[config.mk]
export PLATFORM = asap7
export DESIGN_NAME = lm70_reader
export DESIGN_NICKNAME = d
export VERILOG_FILES = /design/src/rtl/lm70_reader.sv
export SDC_FILE = /design/constraint.sdc
export NUM_CORES = 1
export LEC_CHECK = 0
export ABC_AREA = 1
export BUFFER_PORTS_ARGS = -buffer_cell BUFx2_ASAP7_75t_R
export CORE_UTILIZATION = 60
export CORNER = TC
export CTS_BUF_LIST = BUFx2_ASAP7_75t_R BUFx4_ASAP7_75t_R BUFx8_ASAP7_75t_R
export CTS_CLUSTER_SIZE = 16
export DETAILED_ROUTE_END_ITERATION = 16
export PLACE_DENSITY = 0.92
export SLEW_MARGIN = 20
export SYNTH_ARGS = -nofsm -noshare
export SYNTH_HDL_FRONTEND = slang
export SYNTH_SLANG_ARGS = --single-unit
[constraint.sdc]
# times in ps, capacitances in fF
create_clock -name i_clk -period 385 [get_ports i_clk]
set_input_delay 38.5 -clock i_clk [delete_from_list [all_inputs] [get_ports i_clk]]
set_output_delay 38.5 -clock i_clk [all_outputs]
set_load 5 [all_outputs]
[src/rtl/lm70_reader.sv]
// ---------------------------------------------------------------------------
// lm70_reader
//   SPI (mode 0) master that reads one frame from an LM70-style temperature
//   sensor per request. CS and SCK are generated from the system clock, SIO
//   is sampled MSB-first on each SCK rising edge, and the completed frame is
//   presented both raw and as the 11-bit signed temperature (0.25 C/LSB).
//
// Ports
//   i_clk        in   system clock, all logic on the rising edge
//   i_reset_n    in   synchronous reset, active low
//   i_start      in   request one frame (only looked at while idle)
//   o_busy       out  high while a frame is in progress (SETUP/SHIFT/HOLD)
//   o_sck        out  serial clock, idles low
//   o_cs         out  chip select, active low, idles high
//   i_sio        in   serial data from the sensor
//   o_temp_raw   out  last completed frame, MSB = first bit received
//   o_temp_q     out  signed temperature, o_temp_raw[NBITS-1 -: 11]
//   o_valid      out  one-cycle pulse while new results are first presented
// ---------------------------------------------------------------------------
module lm70_reader #(
  parameter int CLK_DIV  = 4,   // clk cycles per SCK half-period (>= 2)
  parameter int NBITS    = 16,  // bits per frame (>= 11)
  parameter int CS_SETUP = 2,   // CS low before first SCK rise (>= 1)
  parameter int CS_HOLD  = 2    // CS low after last SCK fall (>= 1)
) (
  input  logic             i_clk,
  input  logic             i_reset_n,
  input  logic             i_start,
  output logic             o_busy,
  output logic             o_sck,
  output logic             o_cs,
  input  logic             i_sio,
  output logic [NBITS-1:0] o_temp_raw,
  output logic [10:0]      o_temp_q,
  output logic             o_valid
);

  localparam int DW   = (CLK_DIV > 1) ? $clog2(CLK_DIV) : 1;
  localparam int BW   = $clog2(NBITS + 1);
  localparam int PMAX = (CS_SETUP > CS_HOLD) ? CS_SETUP : CS_HOLD;
  localparam int PW   = $clog2(PMAX) + 1;

  localparam logic [DW-1:0] DIV_LAST   = DW'(CLK_DIV - 1);
  localparam logic [BW-1:0] BIT_LAST   = BW'(NBITS);
  localparam logic [PW-1:0] SETUP_LAST = PW'(CS_SETUP - 1);
  localparam logic [PW-1:0] HOLD_LAST  = PW'(CS_HOLD - 1);

  typedef enum logic [2:0] {
    S_IDLE  = 3'd0,
    S_SETUP = 3'd1,
    S_SHIFT = 3'd2,
    S_HOLD  = 3'd3,
    S_DONE  = 3'd4
  } state_t;

  state_t            r_state;
  state_t            w_state_next;

  logic [DW-1:0]     r_div_cnt;
  logic [BW-1:0]     r_bit_cnt;
  logic [PW-1:0]     r_phase;
  logic [NBITS-1:0]  r_shreg;
  logic              r_sck;
  logic [NBITS-1:0]  r_temp_raw;
  logic [10:0]       r_temp_q;

  logic              w_tick;       // SCK toggles at the end of this cycle
  logic              w_sck_rise;   // this tick is a 0->1 transition
  logic              w_last_fall;  // this tick is the final 1->0 transition
  logic              w_hold_end;   // last HOLD cycle, results captured now

  assign w_tick      = (r_state == S_SHIFT) && (r_div_cnt == DIV_LAST);
  assign w_sck_rise  = w_tick && !r_sck;
  assign w_last_fall = w_tick && r_sck && (r_bit_cnt == BIT_LAST);
  assign w_hold_end  = (r_state == S_HOLD) && (r_phase == HOLD_LAST);

  // -------------------------------------------------------------------------
  // FSM state register
  // -------------------------------------------------------------------------
  always_ff @(posedge i_clk) begin
    if (!i_reset_n) begin
      r_state <= S_IDLE;
    end else begin
      r_state <= w_state_next;
    end
  end

  // -------------------------------------------------------------------------
  // FSM next-state logic
  // -------------------------------------------------------------------------
  always_comb begin
    w_state_next = r_state;
    case (r_state)
      S_IDLE:  if (i_start) w_state_next = S_SETUP;
      S_SETUP: if (r_phase == SETUP_LAST) w_state_next = S_SHIFT;
      S_SHIFT: if (w_last_fall) w_state_next = S_HOLD;
      S_HOLD:  if (r_phase == HOLD_LAST) w_state_next = S_DONE;
      S_DONE:  w_state_next = S_IDLE;
      default: w_state_next = S_IDLE;
    endcase
  end

  // -------------------------------------------------------------------------
  // FSM outputs
  // -------------------------------------------------------------------------
  always_comb begin
    o_busy  = 1'b0;
    o_cs    = 1'b1;
    o_valid = 1'b0;
    case (r_state)
      S_SETUP, S_SHIFT, S_HOLD: begin
        o_busy = 1'b1;
        o_cs   = 1'b0;
      end
      S_DONE:  o_valid = 1'b1;
      default: ;
    endcase
  end

  // -------------------------------------------------------------------------
  // Datapath: SCK divider, bit counter, setup/hold timer, shift register
  // -------------------------------------------------------------------------
  always_ff @(posedge i_clk) begin
    if (!i_reset_n) begin
      r_div_cnt <= '0;
      r_bit_cnt <= '0;
      r_phase   <= '0;
      r_shreg   <= '0;
      r_sck     <= 1'b0;
    end else begin
      case (r_state)
        S_IDLE: begin
          r_div_cnt <= '0;
          r_bit_cnt <= '0;
          r_phase   <= '0;
          r_sck     <= 1'b0;
        end
        S_SETUP: begin
          r_phase <= (r_phase == SETUP_LAST) ? '0 : r_phase + PW'(1);
        end
        S_SHIFT: begin
          if (w_tick) begin
            r_div_cnt <= '0;
            r_sck     <= ~r_sck;
            // The sensor changes SIO only after falling edges, so it is
            // stable here and can be taken without a synchronizer.
            if (w_sck_rise) begin
              r_shreg   <= {r_shreg[NBITS-2:0], i_sio};
              r_bit_cnt <= r_bit_cnt + BW'(1);
            end
          end else begin
            r_div_cnt <= r_div_cnt + DW'(1);
          end
        end
        S_HOLD: begin
          r_phase <= (r_phase == HOLD_LAST) ? '0 : r_phase + PW'(1);
        end
        default: begin
          r_sck <= 1'b0;
        end
      endcase
    end
  end

  // Results load on the HOLD->DONE edge so they are already stable during
  // the valid cycle, and otherwise never move mid-frame.
  always_ff @(posedge i_clk) begin
    if (!i_reset_n) begin
      r_temp_raw <= '0;
      r_temp_q   <= '0;
    end else if (w_hold_end) begin
      r_temp_raw <= r_shreg;
      r_temp_q   <= r_shreg[NBITS-1 -: 11];
    end
  end

  assign o_sck      = r_sck;
  assign o_temp_raw = r_temp_raw;
  assign o_temp_q   = r_temp_q;

endmodule

==> impl_metrics.csv, run 1 <==
group,metric,value,unit
grt,grtUsageTotal,6.11,%
timing,hold_ws,8.80,ps
timing,post-route-period-util,71.5,%
clock_network,clock-sinks,45,
clock_network,cts_tree,"built",
worst_setup_path,worstSetupEndpointType,"register",
routing,drt_iter0_markers,12,
power,p_per_area,10400,nW/um^2
final_layout,multi_input_area,14.2,sq um
logic_synthesis,async_flop_share,0,%
timing,fmax,3630,MHz
routing,detail-route-antenna-nets,0,
grt,gr-max-usage-layer,"M2",
clock_network,cts-resized-gates,0,
routing,via_count,1869,
final_layout,num-fill-cells,262,
job,cap_violations,0,
logic_synthesis,ys.flop_type,"DFFHQNx1",
logic_synthesis,syn-num-nets,251,
routing,via_per_inst,5.86,
routing,routed_wl,409,microns
routing,drc,0,
logic_synthesis,synth_cell_types,26,
routing,wl_per_cell,1.28,microns
timing,worst_slack,110,ps
grt,grt_overflow,0,
place,dp_hpwl,313,microns
final_layout,design_area,34.2,sq um
timing,setup_violations,0,
floorplan,core_area,50.8,sq um
floorplan,die_width,9.27,microns
grt,gr-usage-m2,14.2,%
grt,grtUsagem3,10.9,%
worst_setup_path,cp_slowest_stage_delay,77,ps
worst_setup_path,critical_path.startpoint,"r_state[0]$_SDFFE_PN0P_",
power,irDropWorstVdd,0.00242,V
worst_hold_path,hold_path.class,"input port to register",
routing,drtPass1Iterations,2,
worst_setup_path,setup.worst_path.class,"register to register",
clock_network,clock_latency,55,ps
timing,grt_setup_unrepaired,"no",
worst_setup_path,r2r_setup_slack,110,ps
logic_synthesis,synthTopCellsByCount,"DFFHQNx1 (45), AOI21x1 (43), INVx1 (43)",
final_layout,ff_latch_area,13.1,sq um
logic_synthesis,synth_area,31.7,sq um
logic_synthesis,synthCells,247,
clock_network,holdBufCountCts,1,
worst_setup_path,r2r_end,"r_shreg[10]$_SDFFE_PN0P_",
clock_network,cts-root-buf,"BUFx2",
worst_hold_path,worstHoldStart,"i_reset_n",
final_layout,drive_above_1_share,36.3,%
worst_hold_path,hold_end,"r_bit_cnt[1]$_SDFFE_PN0P_",
logic_synthesis,yosys.area.top_type,"DFFHQNx1",
floorplan,start_util,62.4,%
grt,grt_max_degree,37,
worst_setup_path,critPathMaxFanout,34,
clock_network,htree_levels,2,
logic_synthesis,syn-mean-instance-area,0.128,sq um
worst_setup_path,path_cells,"NAND2x2 -> NOR3x2 -> NAND2x2 -> OA21x2",
timing,period_minus_slack,275,ps
floorplan,std_cell_rows,26,
worst_setup_path,arrival,318,ps
clock_network,numCtsBuffers,5,
final_layout,finalNonFillerCells,319,
floorplan,ios,35,
clock_network,clk_pin_slew_worst_paths,38,ps
logic_synthesis,synth.most_common_cell,"DFFHQNx1",
worst_setup_path,crit_required,428,ps
status,status,"completed",
worst_hold_path,holdPathStages,3,
timing,hold_viol,0,
place,dpl.cell_count,310,
worst_setup_path,cpMaxStageDelayCell,"DFFHQNx1",
worst_setup_path,reg2reg_from,"r_state[0]$_SDFFE_PN0P_",
clock_network,cts_buffer_depth,2,
timing,worstMarginPinSlew,153,ps
clock_network,post-cts-setup-buffers,0,
grt,use_m4,2.60,%
timing,slew-limit-headroom,52.2,%
worst_setup_path,critPathMostFrequentCell,"NAND2x2",
worst_setup_path,critPathLaunchType,"register",
logic_synthesis,ys_warn_count,1,
floorplan,die-area,85.9,sq um
place,post-place-ws,115,ps
place,io_buffers,34,
worst_setup_path,ff2ff_path_depth,4,
final_layout,nets,270,
place,place.gp.congestion,0.505,
logic_synthesis,synthTopCellsByArea,"DFFHQNx1 (41%), AOI21x1 (16%), OA21x2 (11%)",
timing,skew,4.99,ps
timing,final_max_slew_viol_count,0,
floorplan,die_h,9.27,microns
timing,setup_tns,0,ps
logic_synthesis,ys_seq_area_share,41.4,%
power,p_leak,0.0317,uW
place,place_area,33.6,sq um
grt,grt_pass1_wl,684,microns
grt,grt_pass1_vias,1653,
final_layout,antennaDiodeCount,0,
logic_synthesis,yosysTopAreaCellShare,41.4,%
final_layout,syn2layout_area_growth,7.86,%
logic_synthesis,synth_seq_cells,45,
==> kinds of logic after synthesis <==
kind of cell	Yosys count	synth area share [%]
AND/OR/NAND/NOR	44	14.6
AO/OA/AOI/OAI	86	29.7
buffers and inverters	71	13.7
XOR/XNOR	1	0.506
flip-flops	45	41.4
==> final cells by class <==
type	instances	share of cell area [%]
tap	52	4.43
clock buffer	6	1.28
multi-input combinational	131	41.6
sequential	45	38.4
timing repair buffer	36	7.72
inverter	47	6.27
clock inverter	2	0.341
==> worst max-delay path by stage <==
stage | endpoint | cells after the start
6_report | r_shreg[10]$_SDFFE_PN0P_ | 4
5_1_grt | r_shreg[7]$_SDFFE_PN0P_ | 4
4_1_cts | r_shreg[2]$_SDFFE_PN0P_ | 4
3_5_place_dp | r_shreg[12]$_SDFFE_PN0P_ | 4
3_3_place_gp | r_shreg[0]$_SDFFE_PN0P_ | 4
2_1_floorplan | o_temp_raw[12]$_SDFFE_PN0P_ | 7
==> placed cells by master (no fill, tap or decap) <==
cell / synthesis / layout
DFFHQNx1: 45 / 45
AOI21x1: 43 / 43
INVx1: 43 / 42
BUFx2: 12 / 41
OA21x2: 33 / 33
NOR2x1: 13 / 13
NAND2x1: 8 / 8
AND2x2: 7 / 7
INVx2: 3 / 6
OAI21x1: 5 / 5
AO21x1: 4 / 4
AND3x1: 4 / 4
NAND2x2: 3 / 3
OR3x1: 2 / 2
NOR3x1: 2 / 2
NAND3x1: 2 / 2
AND2x4: 1 / 1
XOR2x2: 1 / 1
INVx3: 1 / 1
NOR2x2: 1 / 1
NOR3x2: 1 / 1
OA211x2: 1 / 1
BUFx3: 5 / 1
==> registers in the layout, summed over array words and instances (netlist names) <==
name / cells
r_shreg: 16
r_div_cnt: 2
o_sck: 1
r_phase: 2
r_state: 3
r_bit_cnt: 5
o_temp_raw: 16
==> power breakdown <==
group / leakage [uW] / switching (uW) / internal (uW) / total [uW]
sequential: 0.00987 / 12.6 / 153 / 166
combinational: 0.0213 / 84.7 / 45.0 / 130
clock: 0.000512 / 42.9 / 17.2 / 60.1
==> per-stage QoR <==
stage          total power (uW)  util, %
3_5_place_dp                302     66.1
3_3_place_gp                300     66.1
4_1_cts                     357     67.3
5_1_grt                     367     67.3
2_1_floorplan               291        -
6_report                    356     67.3
==> metal layers <==
metal	part of all wire [%]	routed length, microns
M4	6.8	28
M7	0	0
M6	0	0
M2	43	174
M3	46	190
M5	3.7	15
==> critical path, delay by kind of cell, from the launching register on <==
family	cells	cell delay (ps)
AOI/OAI and AO/OA	1	43
DFF	1	77
and+or+nand+nor	3	135
(Power assumes the default switching activity.)
==> run 2, diff against run 1 <==
--- a/config.mk
+++ b/config.mk
@@ -7,12 +7,12 @@
 export LEC_CHECK = 0
 export ABC_AREA = 1
 export BUFFER_PORTS_ARGS = -buffer_cell BUFx2_ASAP7_75t_R
-export CORE_UTILIZATION = 60
+export CORE_UTILIZATION = 59
 export CORNER = TC
 export CTS_BUF_LIST = BUFx2_ASAP7_75t_R BUFx4_ASAP7_75t_R BUFx8_ASAP7_75t_R
 export CTS_CLUSTER_SIZE = 16
 export DETAILED_ROUTE_END_ITERATION = 16
-export PLACE_DENSITY = 0.92
+export PLACE_DENSITY = 0.91
 export SLEW_MARGIN = 20
 export SYNTH_ARGS = -nofsm -noshare
 export SYNTH_HDL_FRONTEND = slang
==> constraint.sdc (replaced) <==
# times in ps, capacitances in fF
create_clock -name i_clk -period 270 [get_ports i_clk]
set_input_delay 27 -clock i_clk [delete_from_list [all_inputs] [get_ports i_clk]]
set_output_delay 27 -clock i_clk [all_outputs]
set_load 5 [all_outputs]
==> impl_metrics.csv, run 2 (same netlist as run 1, synthesis figures left out) <==
group,metric,value,unit
routing,drc,0,
clock_network,clock-sinks,45,
place,place.gp.congestion,0.514,
timing,period_minus_slack,260,ps
worst_setup_path,critPathLaunchType,"register",
final_layout,drive_above_1_share,36.8,%
clock_network,cts_buffer_depth,2,
worst_setup_path,ff2ff_path_depth,6,
final_layout,antennaDiodeCount,0,
routing,wl_m4,38,microns
clock_network,cts-root-buf,"BUFx2",
timing,post-route-period-util,96.2,%
timing,setup_tns,0,ps
worst_setup_path,setup.worst_path.class,"register to primary output",
place,dp_hpwl,320,microns
power,p_per_area,14700,nW/um^2
worst_setup_path,r2r_setup_slack,15,ps
routing,via_count,1913,
grt,grt_pass1_wl,729,microns
clock_network,clock_latency,57,ps
routing,wl_per_cell,1.33,microns
clock_network,clk_pin_slew_worst_paths,40,ps
floorplan,die_h,9.33,microns
worst_setup_path,critPathMaxFanout,6,
worst_setup_path,cp_num_buf_inv,2,
timing,skew,6.96,ps
routing,routed_wl,427,microns
grt,grt_max_degree,35,
power,swShare,39.9,%
final_layout,num-fill-cells,275,
floorplan,die_width,9.33,microns
power,clkPwrFrac,17.5,%
power,irDropWorstVdd,0.00368,V
clock_network,cts_tree,"built",
worst_setup_path,cpMaxStageDelayCell,"DFFHQNx1",
worst_setup_path,r2r_end,"o_temp_raw[3]$_SDFFE_PN0P_",
final_layout,mostFrequentLayoutCell,"DFFHQNx1",
job,cap_violations,0,
floorplan,std_cell_rows,26,
timing,final_max_slew_viol_count,0,
clock_network,htree_levels,2,
final_layout,finalCoreUtilization,67.6,%
worst_hold_path,hold_path.class,"input port to register",
timing,worstMarginPinSlew,92.8,ps
timing,setup_violations,0,
floorplan,die-area,87.1,sq um
place,io_buffers,34,
floorplan,ios,35,
worst_setup_path,crit_required,243,ps
timing,hold_viol,0,
power,combPwrFrac,36.1,%
worst_hold_path,holdPathStages,4,
power,switchingPower,204,uW
routing,wl_m2,175,microns
worst_setup_path,path_cells,"AO21x1 -> INVx1 -> BUFx2",
floorplan,core_area,51.2,sq um
routing,drtPass1Iterations,3,
grt,grt_overflow,0,
power,seqPwrFrac,46.5,%
worst_setup_path,worstSetupEndpointType,"primary output",
clock_network,numCtsBuffers,5,
status,status,"completed",
grt,grtUsageTotal,6.37,%
final_layout,design_area,34.6,sq um
final_layout,syn2layout_area_growth,9.15,%
final_layout,nets,273,
worst_setup_path,reg2reg_from,"r_state[0]$_SDFFE_PN0P_",
timing,fmax,3850,MHz
power,p_leak,0.0326,uW
routing,via_per_inst,5.96,
routing,drt_iter0_markers,38,
worst_setup_path,arrival,233,ps
floorplan,start_util,62.0,%
timing,slew-limit-headroom,71.0,%
clock_network,cts-resized-gates,0,
worst_hold_path,hold_end,"r_bit_cnt[4]$_SDFFE_PN0P_",
worst_hold_path,worstHoldStart,"i_reset_n",
timing,grt_setup_unrepaired,"no",
place,place_area,33.8,sq um
worst_setup_path,critPathTopFamily,"flip-flops",
power,intPower,307,uW
worst_setup_path,cp_slowest_stage_delay,94,ps
routing,dr_wl_m3,191,microns
grt,grt_pass1_vias,1770,
final_layout,layout_common_cells,"DFFHQNx1 (45), AOI21x1 (43), INVx1 (42), BUFx2 (42), OA21x2 (33)",
routing,detail-route-antenna-nets,0,
[run 2: worst register-to-register path: cells and delay by family, from the launching register on]
kind / cells / stage delay [ps]
buffers and inverters: 1 / 20
AOI/OAI and AO/OA: 2 / 56
DFF: 1 / 80
and+or+nand+nor: 3 / 87
[run 2: per-layer routing]
metal,vias up,part of all wire (%),global-route usage (%)
M5,0,4.9,3.28
M1,809,-,-
M6,0,0,0
M2,1009,41,13.9
M7,-,0,0
M3,76,45,11.4
M4,19,8.9,2.81
[run 2: power groups by stage]
stage / registers [uW] / clock network (uW) / logic, uW
detailed placement: 247 / 0 / 184
global route: 238 / 95.4 / 192
finish: 237 / 89.1 / 184
global placement: 246 / 0 / 182
floorplan: 238 / 0 / 177
CTS: 237 / 90.4 / 185
[run 2: worst max-delay path by stage]
stage                                       start                          end  slack, ps  cells after the start
after floorplan           r_state[0]$_SDFFE_PN0P_  o_temp_raw[12]$_SDFFE_PN0P_         45                      7
after global placement    r_state[0]$_SDFFE_PN0P_   o_temp_raw[0]$_SDFFE_PN0P_         32                      6
after detailed placement  r_state[0]$_SDFFE_PN0P_  o_temp_raw[14]$_SDFFE_PN0P_         26                      6
after CTS                 r_state[1]$_SDFFE_PN0P_                       o_busy          8                      3
after global routing      r_state[1]$_SDFFE_PN0P_                       o_busy        0.9                      3
final                     r_state[1]$_SDFFE_PN0P_                       o_busy         10                      3
[run 2: area by class of cell]
| class | instances | area (sq um) | area share (%) |
|---|---|---|---|
| timing repair buffer | 39 | 3.05 | 8.80 |
| clock buffer | 5 | 0.365 | 1.05 |
| clock inverter | 2 | 0.190 | 0.548 |
| inverter | 47 | 2.14 | 6.19 |
| tap | 52 | 1.52 | 4.38 |
| multi-input combinational | 131 | 14.2 | 41.1 |
| sequential | 45 | 13.1 | 37.9 |
[run 2: stage by stage]
step           hold WS, ps  setup WS [ps]  power, uW  cells
2_1_floorplan         37.8           44.5        415    247
3_3_place_gp          53.1           31.9        428    311
3_5_place_dp          53.4           26.1        431    311
4_1_cts               9.77           7.75        513    321
5_1_grt               10.7          0.929        525    321
6_report              12.1           10.4        510    321
[run 2: what timing repair did]
item	in CTS	in global routing
hold endpoints to repair	6	0
setup buffers	0	0
endpoints found under the setup margin	0	0
hold buffers	3	0
==> run 3, diff against run 2 <==
==> constraint.sdc (replaced) <==
# times in ps, capacitances in fF
create_clock -name i_clk -period 270 [get_ports i_clk]
set_input_delay 13.5 -clock i_clk [delete_from_list [all_inputs] [get_ports i_clk]]
set_output_delay 13.5 -clock i_clk [all_outputs]
set_load 5 [all_outputs]
==> impl_metrics.csv, run 3 (same netlist as run 1, synthesis figures left out) <==
group,metric,value,unit
floorplan,start_util,62.0,%
final_layout,design_area,34.8,sq um
timing,skew,5.69,ps
place,dpl.cell_count,311,
worst_setup_path,ff2ff_path_depth,6,
routing,drc,0,
timing,period_minus_slack,253,ps
worst_setup_path,arrival,297,ps
grt,grt_pass1_wl,730,microns
clock_network,htree_levels,2,
worst_hold_path,holdPathStages,4,
floorplan,die-area,87.1,sq um
power,p_leak,0.0328,uW
final_layout,drive_above_1_share,37.3,%
timing,worst_slack,16.8,ps
floorplan,std_cell_rows,26,
clock_network,cts_buffer_depth,2,
clock_network,clock-sinks,45,
routing,detail-route-antenna-nets,0,
timing,fmax,3950,MHz
power,p_per_area,14800,nW/um^2
clock_network,holdBufCountCts,4,
routing,via_per_inst,6.03,
clock_network,cts_tree,"built",
timing,post-route-period-util,93.8,%
worst_setup_path,crit_required,314,ps
clock_network,clk_pin_slew_worst_paths,44,ps
place,place.gp.congestion,0.516,
worst_setup_path,setup.worst_path.class,"register to register",
clock_network,cts-root-buf,"BUFx2",
final_layout,num-fill-cells,251,
floorplan,core_area,51.2,sq um
final_layout,mostFrequentLayoutCell,"DFFHQNx1",
grt,grtUsageTotal,6.32,%
timing,final_max_slew_viol_count,0,
grt,grt_max_degree,35,
grt,grt_overflow,0,
status,status,"completed",
floorplan,die_h,9.33,microns
worst_setup_path,worstSetupEndpointType,"register",
routing,via_count,1948,
timing,slew-limit-headroom,71.5,%
clock_network,clock_latency,56,ps
worst_hold_path,hold_path.class,"input port to register",
routing,wl_per_cell,1.33,microns
place,dp_hpwl,318,microns
timing,setup_violations,0,
clock_network,post-cts-setup-buffers,0,
power,irDropWorstVdd,0.00374,V
worst_setup_path,critPathLaunchType,"register",
place,post-place-ws,26.2,ps
clock_network,numCtsBuffers,5,
floorplan,die_width,9.33,microns
place,io_buffers,34,
routing,routed_wl,429,microns
final_layout,finalNonFillerCells,323,
routing,drt_iter0_markers,42,
final_layout,antennaDiodeCount,0,
timing,grt_setup_unrepaired,"no",
routing,drtPass1Iterations,3,
timing,hold_viol,0,
grt,grt_pass1_vias,1748,
job,cap_violations,0,
timing,worstMarginPinSlew,91.2,ps
final_layout,syn2layout_area_growth,9.61,%
clock_network,cts-resized-gates,0,
worst_setup_path,critPathMaxFanout,32,
place,place_area,33.8,sq um
final_layout,layout_common_cells,"DFFHQNx1 (45), AOI21x1 (43), BUFx2 (43), INVx1 (42), OA21x2 (33)",
final_layout,finalCoreUtilization,67.9,%
timing,setup_tns,0,ps
final_layout,nets,274,
floorplan,ios,35,
[run 3: critical path, cell delays in order, from the launching register on]
cell and delay (ps):
DFFHQNx1 81, INVx2 19, NAND2x2 20, NOR2x1 20, AND2x4 46, AOI21x1 21
OA21x2 24
[run 3: per-stage QoR]
stage | hold slack, ps | power (uW)
2_1_floorplan | 24.3 | 415
3_3_place_gp | 40.9 | 428
3_5_place_dp | 41.0 | 430
4_1_cts | 0.747 | 518
5_1_grt | 1.91 | 530
6_report | 2.26 | 514
[run 3: final timing paths]
kind	startpoint	to	slack, ps
hold / removal	i_reset_n	r_bit_cnt[3]$_SDFFE_PN0P_	2
hold reg to reg	r_phase[1]$_SDFFE_PN0P_	r_phase[1]$_SDFFE_PN0P_	53
setup / recovery	r_state[0]$_SDFFE_PN0P_	o_temp_raw[4]$_SDFFE_PN0P_	17
setup reg to reg	r_state[0]$_SDFFE_PN0P_	o_temp_raw[4]$_SDFFE_PN0P_	17
[run 3: cell type report]
cell class                      count  area (sq um)  area share (%)
Timing Repair Buffer               40          3.12            8.98
Sequential cell                    45          13.1            37.8
Clock inverter                      3         0.262           0.755
Multi-Input combinational cell    131          14.2            40.9
Tap cell                           52          1.52            4.36
Inverter                           47          2.14            6.17
Clock buffer                        5         0.365            1.05
[run 3: routing by layer]
layer,GRT usage [%],vias to the layer above,routed length (microns)
M6,0,0,0
M7,0,-,0
M4,2.02,20,38
M5,3.08,0,19
M1,-,812,-
M2,14.0,1032,170
M3,11.9,84,200
[run 3: report_power, final]
part	switching (uW)	internal [uW]	leakage (uW)
sequential	18.1	219	0.00987
combinational	120	64.6	0.0222
clock	68.6	24.6	0.000648
total	206	308	0.0328
